## src/rtl/booth_mult_if.sv

```systemverilog
// Operand/result bundle for the radix-4 Booth multiplier.
// Ports: A, B, start (to multiplier); ready, out (from multiplier).
interface booth_mult_if;
  logic signed [31:0] A;
  logic signed [31:0] B;
  logic               start;
  logic               ready;
  logic signed [63:0] out;

  modport master (
    output A,
    output B,
    output start,
    input  ready,
    input  out
  );

  modport slave (
    input  A,
    input  B,
    input  start,
    output ready,
    output out
  );
endinterface

```

## src/rtl/booth_mult.sv

```systemverilog
// Signed 32x32->64 sequential multiplier, radix-4 Booth, two digits/clock.
// Ports: clk, rst (sync, active-high), bus (slave: A, B, start, ready, out).
module booth_mult (
  input  logic clk,
  input  logic rst,
  booth_mult_if.slave bus
);

  typedef enum logic [1:0] {
    IDLE,
    BUSY,
    DONE
  } state_e;

  // acc layout: {hi[33:0], lo[31:0], b_-1}
  state_e       state_q, state_d;
  logic [2:0]   cnt_q, cnt_d;
  logic [33:0]  m_q, m_d;
  logic [66:0]  acc_q, acc_d;
  logic [63:0]  out_q, out_d;

  // One Booth digit: add the selected multiple of M into the upper
  // 34 bits, then arithmetic-shift the whole accumulator right by 2.
  function automatic logic [66:0] booth_step(
    input logic [66:0] a,
    input logic [33:0] m
  );
    logic [33:0] pp;
    logic [33:0] hi;
    unique case (a[2:0])
      3'b001,
      3'b010:  pp = m;
      3'b011:  pp = m << 1;
      3'b100:  pp = -(m << 1);
      3'b101,
      3'b110:  pp = -m;
      default: pp = '0;
    endcase
    hi = a[66:33] + pp;
    return {hi[33], hi[33], hi, a[32:2]};
  endfunction

  logic [66:0] acc_nx;

  always_comb begin
    acc_nx = booth_step(booth_step(acc_q, m_q), m_q);
  end

  always_comb begin
    state_d = state_q;
    cnt_d   = cnt_q;
    m_d     = m_q;
    acc_d   = acc_q;
    out_d   = out_q;
    unique case (state_q)
      BUSY: begin
        acc_d = acc_nx;
        cnt_d = cnt_q + 3'd1;
        if (cnt_q == 3'd7) begin
          out_d   = acc_nx[64:1];
          state_d = DONE;
        end
      end
      default: begin
        if (bus.start) begin
          m_d     = {{2{bus.A[31]}}, bus.A};
          acc_d   = {34'b0, bus.B, 1'b0};
          cnt_d   = 3'd0;
          state_d = BUSY;
        end
      end
    endcase
  end

  always_ff @(posedge clk) begin
    if (rst) begin
      state_q <= IDLE;
      cnt_q   <= '0;
      m_q     <= '0;
      acc_q   <= '0;
      out_q   <= '0;
    end else begin
      state_q <= state_d;
      cnt_q   <= cnt_d;
      m_q     <= m_d;
      acc_q   <= acc_d;
      out_q   <= out_d;
    end
  end

  assign bus.ready = (state_q == DONE);
  assign bus.out   = out_q;

endmodule

```

## src/flat_wrapper.sv

```systemverilog
// flat-port wrapper written by rule: the top's interface ports become plain ports
module booth_mult_flat 
  (clk, rst, bus_A, bus_B, bus_start, bus_ready, bus_out);
  booth_mult_if bus_i ();
  input  logic clk;
  input  logic rst;
  input wire logic [$bits(bus_i.A)-1:0] bus_A;
  input wire logic [$bits(bus_i.B)-1:0] bus_B;
  input wire logic [$bits(bus_i.start)-1:0] bus_start;
  output wire logic [$bits(bus_i.ready)-1:0] bus_ready;
  output wire logic [$bits(bus_i.out)-1:0] bus_out;
  assign bus_i.A = bus_A;
  assign bus_i.B = bus_B;
  assign bus_i.start = bus_start;
  assign bus_ready = bus_i.ready;
  assign bus_out = bus_i.out;
  booth_mult u_core (.clk(clk), .rst(rst), .bus(bus_i));
endmodule
```

## config.mk

```make
export PLATFORM = asap7
export DESIGN_NAME = booth_mult_flat
export DESIGN_NICKNAME = d
export VERILOG_FILES = /design/src/rtl/booth_mult_if.sv /design/src/rtl/booth_mult.sv /design/src/flat_wrapper.sv
export SDC_FILE = /design/constraint.sdc
export NUM_CORES = 1
export LEC_CHECK = 0
export BUFFER_PORTS_ARGS = -buffer_cell BUFx2_ASAP7_75t_R
export CORE_MARGIN = 0.75
export CORE_UTILIZATION = 47
export CORNER = TC
export CTS_CLUSTER_SIZE = 25
export DETAILED_ROUTE_END_ITERATION = 10
export PLACE_DENSITY = 0.69
export SLEW_MARGIN = 20
export SYNTH_ARGS = -nofsm -noshare
export SYNTH_HDL_FRONTEND = slang
export SYNTH_SLANG_ARGS = --single-unit
```

## constraint.sdc

```tcl
# times in ps, capacitances in fF
create_clock -name clk -period 1240 [get_ports clk]
set_input_delay 186 -clock clk [delete_from_list [all_inputs] [get_ports clk]]
set_output_delay 186 -clock clk [all_outputs]
set_load 5 [all_outputs]
```

==> results of run 1 <==
## cells in the mapped netlist (all sizes together) (7+ instances only)
cell type,count
BUF,154
INV,176
AND5,7
NAND3,25
OR2,41
OR3,93
XNOR2,98
AO32,19
AND2,113
AO21,154
OA22,12
OA31,18
AO31,16
XOR2,25
MAJ,44
OAI22,27
NAND2,234
OA211,175
OR4,36
DFFHQN,166
OA21,86
OAI21,55
AO221,27
NOR3,12
AOI221,10
NOR2,83
AO211,16
AOI21,52
OR5,15
AND3,104
AND4,51
AOI211,52
## metal layers
metal | track usage, % | up-vias | share of wire (%)
M1 | - | 8131 | -
M2 | 31.8 | 11800 | 40
M3 | 22.4 | 1698 | 44
M4 | 3.89 | 163 | 13
M5 | 2.63 | 4 | 2.4
M6 | 0 | 0 | 0.045
M7 | 0 | - | 0
## how the worst max path moves through the flow
stage                              end  cells after the start             from
global route        u_core.bus.out[55]                     25  u_core.acc_q[2]
finish              u_core.bus.out[55]                     25  u_core.acc_q[2]
global placement    u_core.bus.out[55]                     25  u_core.acc_q[2]
floorplan           u_core.bus.out[55]                     26  u_core.acc_q[1]
detailed placement  u_core.bus.out[55]                     25  u_core.acc_q[2]
CTS                 u_core.bus.out[55]                     25  u_core.acc_q[2]
## sequential cells by signal, indices dropped and copies added, names as in the netlist
signal / cells
u_core.acc_q: 65
u_core.bus.out: 64
u_core.cnt_q: 3
u_core.m_q: 32
u_core.state_q: 2
## cell usage in the layout, fill, tap and decap left out, types with 7 or more instances in the layout
master,Yosys,final
OA31x2,18,18
AO21x1,154,153
OA211x2,175,175
BUFx3,6,16
BUFx2,142,130
NOR2x1,83,83
OAI22x1,27,27
AND4x1,51,51
OR3x1,92,92
DFFHQNx1,166,164
AND5x1,7,7
AOI211x1,52,52
OR4x1,36,36
BUFx16f,0,16
OA22x2,12,12
AO32x1,19,19
NAND2x1,234,234
AO221x1,25,25
NOR3x1,12,12
OA21x2,86,86
AND3x1,104,104
OR5x1,15,15
OAI21x1,55,55
AOI221x1,10,10
MAJx2,44,44
AO211x2,16,16
INVx1,176,175
XNOR2x2,94,94
NAND3x1,25,25
AOI21x1,52,52
AND2x2,110,110
AO31x2,16,16
XOR2x2,24,24
OR2x2,41,41
## area by class of cell
| type | instances | area (um2) | share of cell area (%) |
|---|---|---|---|
| clock buffers | 19 | 5.95 | 2.14 |
| well taps | 174 | 5.07 | 1.82 |
| clock inverters | 13 | 3.54 | 1.27 |
| flip-flops and latches | 166 | 48.4 | 17.4 |
| inverters | 176 | 7.71 | 2.77 |
| multi-input cells | 1733 | 197 | 70.7 |
| repair buffers | 146 | 10.9 | 3.91 |
## where the power goes
| part | total [mW] | internal [mW] | switching [mW] |
|---|---|---|---|
| combinational | 0.344 | 0.156 | 0.188 |
| sequential | 0.195 | 0.173 | 0.0214 |
| clock | 0.197 | 0.112 | 0.0855 |
| total | 0.736 | 0.441 | 0.295 |
## per-stage QoR
stage                     std cells  power [mW]  setup slack, ps
after floorplan                2229       0.504              417
after global placement         2395       0.536              252
after detailed placement       2395       0.539              246
after CTS                      2427       0.734              254
after global routing           2427       0.757              218
final                          2427       0.736              244
## cells by family after synthesis
| kind of cell | Yosys count | synth area share, % |
|---|---|---|
| flip-flops | 166 | 18.3 |
| AND/OR/NAND/NOR | 814 | 28.7 |
| adder cells (fa/ha/maj) | 48 | 2.49 |
| XOR/XNOR | 123 | 7.48 |
| AO/OA/AOI/OAI | 748 | 35.7 |
| buffers and inverters | 330 | 7.37 |
==> summary.txt, run 1 <==
Timing
  – Worst-margin pin slew: approximately 240 ps
  – Final Setup Violations: 0
  – Total negative setup slack: 0 ps
  – Pins Over Slew Limit: 0
  – Final period util: 80.3%
  – Slew HR: 24.2%
  – Clock skew: 17.4 ps
  – Hold Violations, Final: 0
  – RSZ-0062 raised after global routing: false
  – Final Critical Period: between 900 and 1000 ps
  – WHS: 51.9 ps
  – Achievable Freq: 1000 MHz

Global routing
  – GRT Overall Usage: ~12%
  – Vias in the first global route: 18,600
  – Largest net degree at the start of global routing: 63
  – Total gr overflow: 0
  – First-pass GRT wire length: 10,100 um

Floorplanning
  – Starting Density: between 40 and 50%
  – Die width: between 20 and 30 um
  – Core area: 557 um2
  – IO Count: approximately 130
  – Core Rows: 87
  – Die area: 637 um2
  – Die H: about 25 um

Synth
  – Yosys warns: 1
  – FF+latch count, synth: between 150 and 200
  – Post-synthesis cell area: about 260 um2
  – Register area share after synthesis: 18.3%
  – Top cells by area, synth: DFFHQNx1 (18%), NAND2x1 (7.7%), OA211x2 (7.7%)
  – Syn nets: 2,300
  – Gate Count Post-Synth: 2,229
  – Ys async rst share: 0%
  – Syn avg cell area: ~0.12 um2
  – Dominant cell type by area after synthesis: DFFHQNx1
  – Post-synth top flop: DFFHQNx1
  – Post-synth top area share: 18.3%
  – Netlist cell types: 48

Job
  – Max-Cap Viols: 0

Worst hold path
  – Hold Path Class: flip-flop to flip-flop
  – Worst hold stages: 1
  – Hold EP: u_core.bus.out[50]
  – Hold path startpoint: u_core.bus.out[50]

Route
  – Total Wirelength: roughly 6700 um
  – WL per Instance: 2.77 um
  – Vias post-DR: 21,800
  – M4 wire len: just under 900 um
  – Average vias per placed instance: 8.98
  – Wl on M2: 2690 um
  – First-pass iteration count of the detailed router: 4
  – Antenna viol nets, final: 0
  – Wire length on M3: 2980 um
  – Initial DRC Count: ~640
  – DRC: 0

Clocking
  – CTS clk-pin slew, worst paths: 16 ps
  – Post-CTS sizing: 0
  – Depth of the CTS H-tree: 4
  – Later-pin clock latency in the skew report: about 90 ps
  – Postcts setup bufs: 0
  – CTS Sinks: 166
  – CTS tree: done
  – Clk buf depth: 2
  – Root buf cell: BUFx8
  – Number of buffers created by CTS: 17
  – Hold-fix buffers, CTS: 0

Power
  – Leakage: approximately 250 nW
  – Pwr Density: 2640 nW/um2
  – Worst vdd ir: around 1.2 mV

Critical path
  – FF-to-FF setup slack: 244 ps
  – Critical Path Start Type: flip-flop
  – Critical Path End Type: flip-flop
  – Worst path max stage delay: 107 ps
  – Worst EP required: 1314 ps
  – Top Family by Delay on Critical Path: compound AO/OA/AOI/OAI gates
  – Crit Path Class: flip-flop to flip-flop
  – Crit-path max FO: 28
  – Worst Path Arrival: between 1000 and 1500 ps
  – Crit-path slowest cell: DFFHQNx2
  – WP buf/inv: 3
  – Worst reg2reg path startpoint: u_core.acc_q[2]
  – R2r endpoint: u_core.bus.out[55]
  – Worst reg-to-reg path cell count: 25

Final layout
  – Final #Nets: ~2,300
  – Area delta synth->final: 5.17%
  – Design Area, Final: 278 um2
  – Share of post-route cells with drive strength above 1: between 30% and 40%
  – Inserted Diodes: 0
  – Final Util: 50.0%
  – Fill count: ~2,800

Placed design
  – Buffers added on ports: 131
  – Final HPWL DP: just over 5000 um
  – Placed Area: approximately 270 um2
  – Placer Congestion: 0.663

Outcome
  – Status: complete, no violations
(Power assumes the default switching activity.)
==> run 2, diff against run 1 <==
==> constraint.sdc (replaced) <==
# times in ps, capacitances in fF
create_clock -name clk -period 951 [get_ports clk]
set_input_delay 142.65 -clock clk [delete_from_list [all_inputs] [get_ports clk]]
set_output_delay 142.65 -clock clk [all_outputs]
set_load 5 [all_outputs]
==> summary.txt, run 2 (synthesis gave the netlist of run 1 again) <==
Route
  – First-pass iteration count of the detailed router: 4 (unchanged)
  – Total Wirelength: 6730 um (was 6720 um)
  – WL per Instance: 2.76 um (was 2.77 um)
  – Average vias per placed instance: 8.90 (was 8.98)
  – Initial DRC Count: 666 (was 638)
  – DRC: 0 (unchanged)
  – Antenna viol nets, final: 0 (unchanged)
  – Vias post-DR: 21,700 (was 21,800)

Placed design
  – Dpl cells: 2,408 (was 2,395)
  – Placer Congestion: 0.647 (was 0.663)
  – Placed Area: 270 um2 (was 269 um2)
  – Buffers added on ports: 131 (unchanged)
  – Final HPWL DP: 5200 um (was 5130 um)
  – Dpl ws: 73.1 ps (was 246 ps)

Clocking
  – Clk buf depth: 2 (unchanged)
  – CTS clk-pin slew, worst paths: 15 ps (was 16 ps)
  – Depth of the CTS H-tree: 4 (unchanged)
  – CTS Sinks: 166 (unchanged)
  – Post-CTS sizing: 0 (unchanged)
  – Later-pin clock latency in the skew report: 89 ps (was 92 ps)
  – Root buf cell: BUFx8 (unchanged)
  – Postcts setup bufs: 0 (unchanged)
  – Number of buffers created by CTS: 17 (unchanged)
  – Hold-fix buffers, CTS: 0 (unchanged)
  – CTS tree: done (unchanged)

Final layout
  – Area delta synth->final: 5.72% (was 5.17%)
  – Share of post-route cells with drive strength above 1: 37.8% (was 37.5%)
  – Reg with most FFs: u_core.acc_q (unchanged)
  – Design Area, Final: 280 um2 (was 278 um2)
  – Sequential standard cell area: 48.4 um2 (unchanged)
  – Fill count: 2,886 (was 2,798)
  – Area of the multi-input gates: 197 um2 (unchanged)
  – Most frequent cells in the layout: NAND2x1 (234), INVx1 (175), OA211x2 (175), DFFHQNx1 (164), AO21x1 (153) (unchanged)
  – Inserted Diodes: 0 (unchanged)
  – Max reg flops: 65 (unchanged)
  – Non-filler cells, final: 2,440 (was 2,427)
  – Final #Nets: 2,324 (was 2,311)
  – Final Util: 50.3% (was 50.0%)
  – Commonest non-fill, non-tap cell in the layout: NAND2x1 (unchanged)

Timing
  – Total negative setup slack: 0 ps (unchanged)
  – Clock skew: 13.6 ps (was 17.4 ps)
  – Hold Violations, Final: 0 (unchanged)
  – Final Setup Violations: 0 (unchanged)
  – Slew HR: 29.5% (was 24.2%)
  – Final period util: 92.3% (was 80.3%)
  – Achievable Freq: 1140 MHz (was 1000 MHz)
  – Setup ws final: 73.3 ps (was 244 ps)
  – Worst-margin pin slew: 226 ps (was 242 ps)
  – Pins Over Slew Limit: 0 (unchanged)
  – WHS: 52.3 ps (was 51.9 ps)
  – RSZ-0062 raised after global routing: false (unchanged)
  – Final Critical Period: 878 ps (was 996 ps)

Critical path
  – Crit-path max FO: 34 (was 28)
  – Critical Path End Type: flip-flop (unchanged)
  – Critical Path Start Type: flip-flop (unchanged)
  – Worst EP required: 1022 ps (was 1314 ps)
  – Worst Path Arrival: 949 ps (was 1070 ps)
  – Crit Path Class: flip-flop to flip-flop (unchanged)

Power
  – Final total power: 0.967 mW (was 0.736 mW)
  – Worst vdd ir: 1.50 mV (was 1.15 mV)
  – Leakage: 255 nW (was 252 nW)
  – Pwr Density: 3460 nW/um2 (was 2640 nW/um2)

Worst hold path
  – Hold Path Class: flip-flop to flip-flop (unchanged)

Floorplanning
  – Die area: 637 um2 (unchanged)
  – Starting Density: 47.5% (unchanged)
  – Core Rows: 87 (unchanged)
  – Die H: 25.2 um (unchanged)
  – IO Count: 132 (unchanged)
  – Die width: 25.2 um (unchanged)
  – Core area: 557 um2 (unchanged)

Outcome
  – Status: complete, no violations (unchanged)

Global routing
  – First-pass GRT wire length: 10,000 um (was 10,100 um)
  – Vias in the first global route: 18,300 (was 18,600)
  – Total gr overflow: 0 (unchanged)
  – Largest net degree at the start of global routing: 91 (was 63)
  – GRT Overall Usage: 12.3% (was 12.4%)

Job
  – Max-Cap Viols: 0 (unchanged)
[run 2: cell types whose count changed in the layout (fill, tap and decap cells not counted)]
cell | before | now
BUFx3 | 16 | 24
BUFx6f | 0 | 5
BUFx10 | 1 | 0
BUFx2 | 130 | 131
BUFx24 | 1 | 2
CKINVDCx6p67 | 3 | 2
INVx3 | 1 | 0
INVx8 | 0 | 1
[run 2: where the power goes]
group | switching [mW] | internal [mW] | total [mW]
logic | 0.249 | 0.204 | 0.453
registers | 0.0258 | 0.226 | 0.252
clock network | 0.110 | 0.152 | 0.263
[run 2: cell type report]
cell class              count  area share (%)
multi-input cells        1733            70.3
flip-flops and latches    166            17.3
repair buffers            159            4.40
inverters                 176            2.76
clock buffers              20            2.23
well taps                 174            1.81
clock inverters            12            1.17
[run 2: worst paths after layout]
check	from	end	slack, ps	cells past startpoint
setup / recovery	u_core.acc_q[1]	u_core.bus.out[55]	73	25
hold / removal	u_core.bus.out[42]	u_core.bus.out[42]	52	1
setup reg to reg	u_core.acc_q[1]	u_core.bus.out[55]	73	25
hold reg to reg	u_core.bus.out[42]	u_core.bus.out[42]	52	1
[run 2: per-layer routing]
metal	vias to the layer above	track usage, %	wire length [um]
M7	-	0	0
M6	0	0	0
M5	0	2.30	119
M4	123	3.61	802
M3	1583	22.9	3060
M2	11800	31.2	2750
M1	8161	-	-
[run 2: worst max-delay path, stage by stage (launching register included)]
cell,delay (ps)
DFFHQNx1,82
BUFx6f,45
AND2x2,47
AND2x2,29
AO32x1,34
NOR2x1,22
AND2x2,30
OR2x2,26
XOR2x2,38
MAJx2,26
MAJx2,25
FAx1,20
INVx1,20
FAx1,39
AND3x1,27
AO32x1,31
AO221x1,31
OA22x2,30
OA31x2,26
AOI21x1,20
AOI211x1,33
OA211x2,48
OR3x1,31
OA21x2,34
XNOR2x2,34
OA211x2,25
==> run 3, diff against run 2 <==
--- a/config.mk
+++ b/config.mk
@@ -6,12 +6,14 @@
 export NUM_CORES = 1
 export LEC_CHECK = 0
 export BUFFER_PORTS_ARGS = -buffer_cell BUFx2_ASAP7_75t_R
+export CELL_PAD_IN_SITES_DETAIL_PLACEMENT = 0
+export CELL_PAD_IN_SITES_GLOBAL_PLACEMENT = 1
 export CORE_MARGIN = 0.75
 export CORE_UTILIZATION = 47
 export CORNER = TC
 export CTS_CLUSTER_SIZE = 25
 export DETAILED_ROUTE_END_ITERATION = 10
-export PLACE_DENSITY = 0.69
+export PLACE_DENSITY = 0.83
 export SLEW_MARGIN = 20
 export SYNTH_ARGS = -nofsm -noshare
 export SYNTH_HDL_FRONTEND = slang
==> summary.txt, run 3 (synthesis gave the netlist of run 1 again) <==
Outcome
  – Status: complete, no violations (unchanged)

Timing
  – Worst-margin pin slew: 272 ps (was 226 ps)
  – Setup ws final: 65.9 ps (was 73.3 ps)
  – Hold Violations, Final: 0 (unchanged)
  – Clock skew: 9.55 ps (was 13.6 ps)
  – Total negative setup slack: 0 ps (unchanged)
  – Final Critical Period: 885 ps (was 878 ps)
  – Final Setup Violations: 0 (unchanged)
  – RSZ-0062 raised after global routing: false (unchanged)
  – Pins Over Slew Limit: 0 (unchanged)
  – Achievable Freq: 1130 MHz (was 1140 MHz)
  – Final period util: 93.1% (was 92.3%)
  – WHS: 52.0 ps (was 52.3 ps)
  – Slew HR: 15.1% (was 29.5%)

Critical path
  – Worst reg2reg path startpoint: u_core.m_q[2] (was u_core.acc_q[1])
  – Critical Path Start Type: flip-flop (unchanged)
  – Worst Path Arrival: 959 ps (was 949 ps)
  – Crit-path max FO: 16 (was 34)
  – Crit Path Class: flip-flop to flip-flop (unchanged)
  – Critical Path End Type: flip-flop (unchanged)
  – Worst reg-to-reg path cell count: 18 (was 25)
  – Worst EP required: 1025 ps (was 1022 ps)
  – CP Launch Point: u_core.m_q[2] (was u_core.acc_q[1])

Global routing
  – Largest net degree at the start of global routing: 78 (was 91)
  – First-pass GRT wire length: 10,200 um (was 10,000 um)
  – Vias in the first global route: 18,700 (was 18,300)
  – GRT Overall Usage: 12.5% (was 12.3%)
  – Total gr overflow: 0 (unchanged)

Power
  – Switching pwr: 0.381 mW (was 0.385 mW)
  – Worst vdd ir: 1.45 mV (was 1.50 mV)
  – Leakage: 254 nW (was 255 nW)
  – Switching share of power: 39.9% (was 39.8%)
  – Internal power: 0.572 mW (was 0.582 mW)
  – Pwr Density: 3420 nW/um2 (was 3460 nW/um2)
  – Final total power: 0.953 mW (was 0.967 mW)
  – Clk network pwr share: 26.0% (was 27.1%)
  – Sequential power share: 26.3% (was 26.0%)
  – Combinational fraction of design power: 47.7% (was 46.8%)

Route
  – WL per Instance: 2.75 um (was 2.76 um)
  – Average vias per placed instance: 8.91 (was 8.90)
  – Total Wirelength: 6720 um (was 6730 um)
  – Vias post-DR: 21,800 (was 21,700)
  – Initial DRC Count: 681 (was 666)
  – DRC: 0 (unchanged)
  – First-pass iteration count of the detailed router: 4 (unchanged)
  – Antenna viol nets, final: 0 (unchanged)

Floorplanning
  – Die area: 637 um2 (unchanged)
  – Die width: 25.2 um (unchanged)
  – Core Rows: 87 (unchanged)
  – Die H: 25.2 um (unchanged)
  – Starting Density: 47.5% (unchanged)
  – Core area: 557 um2 (unchanged)
  – IO Count: 132 (unchanged)

Final layout
  – Area delta synth->final: 5.25% (was 5.72%)
  – Final Util: 50.0% (was 50.3%)
  – Share of post-route cells with drive strength above 1: 37.9% (was 37.8%)
  – Most frequent cells in the layout: NAND2x1 (234), INVx1 (175), OA211x2 (175), DFFHQNx1 (164), AO21x1 (153) (unchanged)
  – Reg with most FFs: u_core.acc_q (unchanged)
  – Final #Nets: 2,326 (was 2,324)
  – Fill count: 2,876 (was 2,886)
  – Sequential standard cell area: 48.4 um2 (unchanged)
  – Area of the multi-input gates: 197 um2 (unchanged)
  – Inserted Diodes: 0 (unchanged)
  – Commonest non-fill, non-tap cell in the layout: NAND2x1 (unchanged)
  – Max reg flops: 65 (unchanged)

Clocking
  – Depth of the CTS H-tree: 4 (unchanged)
  – CTS Sinks: 166 (unchanged)
  – Post-CTS sizing: 0 (unchanged)
  – Root buf cell: BUFx8 (unchanged)
  – Postcts setup bufs: 0 (unchanged)
  – Hold-fix buffers, CTS: 0 (unchanged)
  – Number of buffers created by CTS: 17 (unchanged)
  – Later-pin clock latency in the skew report: 86 ps (was 89 ps)
  – CTS clk-pin slew, worst paths: 16 ps (was 15 ps)
  – Clk buf depth: 2 (unchanged)
  – CTS tree: done (unchanged)

Worst hold path
  – Hold path startpoint: u_core.bus.out[30] (was u_core.bus.out[42])
  – Worst hold stages: 1 (unchanged)
  – Hold Path Class: flip-flop to flip-flop (unchanged)

Job
  – Max-Cap Viols: 0 (unchanged)

Placed design
  – Buffers added on ports: 131 (unchanged)
  – Placer Congestion: 0.634 (was 0.647)
  – Dpl ws: 79.2 ps (was 73.1 ps)
  – Final HPWL DP: 5200 um (about the same)
run 3: cell types whose count changed in the layout (fill, tap and decap cells not counted), moves of 2 or more:
| cell | previous run | this run |
|---|---|---|
| INVx3 | 0 | 3 |
| CKINVDCx9p33 | 2 | 0 |
| INVx6 | 1 | 3 |
| BUFx3 | 24 | 27 |
run 3: through the flow:
stage          cell area (um2)  cells
6_report                   279   2442
5_1_grt                    279   2442
4_1_cts                    279   2442
3_5_place_dp               270   2410
3_3_place_gp               270   2410
2_1_floorplan              265   2229
run 3: path summary, 6_finish.rpt:
check / endpoint / slack (ps)
setup / recovery: u_core.acc_q[61] / 66
hold / removal: u_core.bus.out[30] / 52
setup reg to reg: u_core.acc_q[61] / 66
hold reg to reg: u_core.bus.out[30] / 52
run 3: final cells by class:
type,count,area share [%]
multi-input cells,1733,70.6
well taps,174,1.82
clock inverters,13,0.827
flip-flops and latches,166,17.4
repair buffers,161,4.46
inverters,176,2.77
clock buffers,19,2.10
run 3: power by group through the flow:
stage | combinational [mW] | sequential (mW) | clock, mW
2_1_floorplan | 0.414 | 0.243 | 0
3_3_place_gp | 0.446 | 0.256 | 0
3_5_place_dp | 0.450 | 0.256 | 0
4_1_cts | 0.451 | 0.250 | 0.250
5_1_grt | 0.472 | 0.251 | 0.258
6_report | 0.455 | 0.250 | 0.248
run 3: routing by layer:
metal  vias up  wire length (um)  track usage, %
M2       12000              2790            31.9
M3        1481              3020            22.9
M6           0                 2               0
M4         148               764            3.58
M1        8165                 -               -
M5           2               143            2.51
M7           -                 0               0
run 3: worst max-delay path, cell delays in order (launching register included):
cell      delay [ps]
DFFHQNx1          50
BUFx3             29
AND4x1            94
AND4x1           118
AND3x1            82
OR3x1             35
AND3x1            40
XOR2x2            45
NAND2x1           20
OR3x1             38
AO32x1            38
OR3x1             41
NAND2x1           27
XNOR2x2           48
AND2x2            23
AO21x1            30
OR4x1             35
OA211x2           37
AO32x1            30
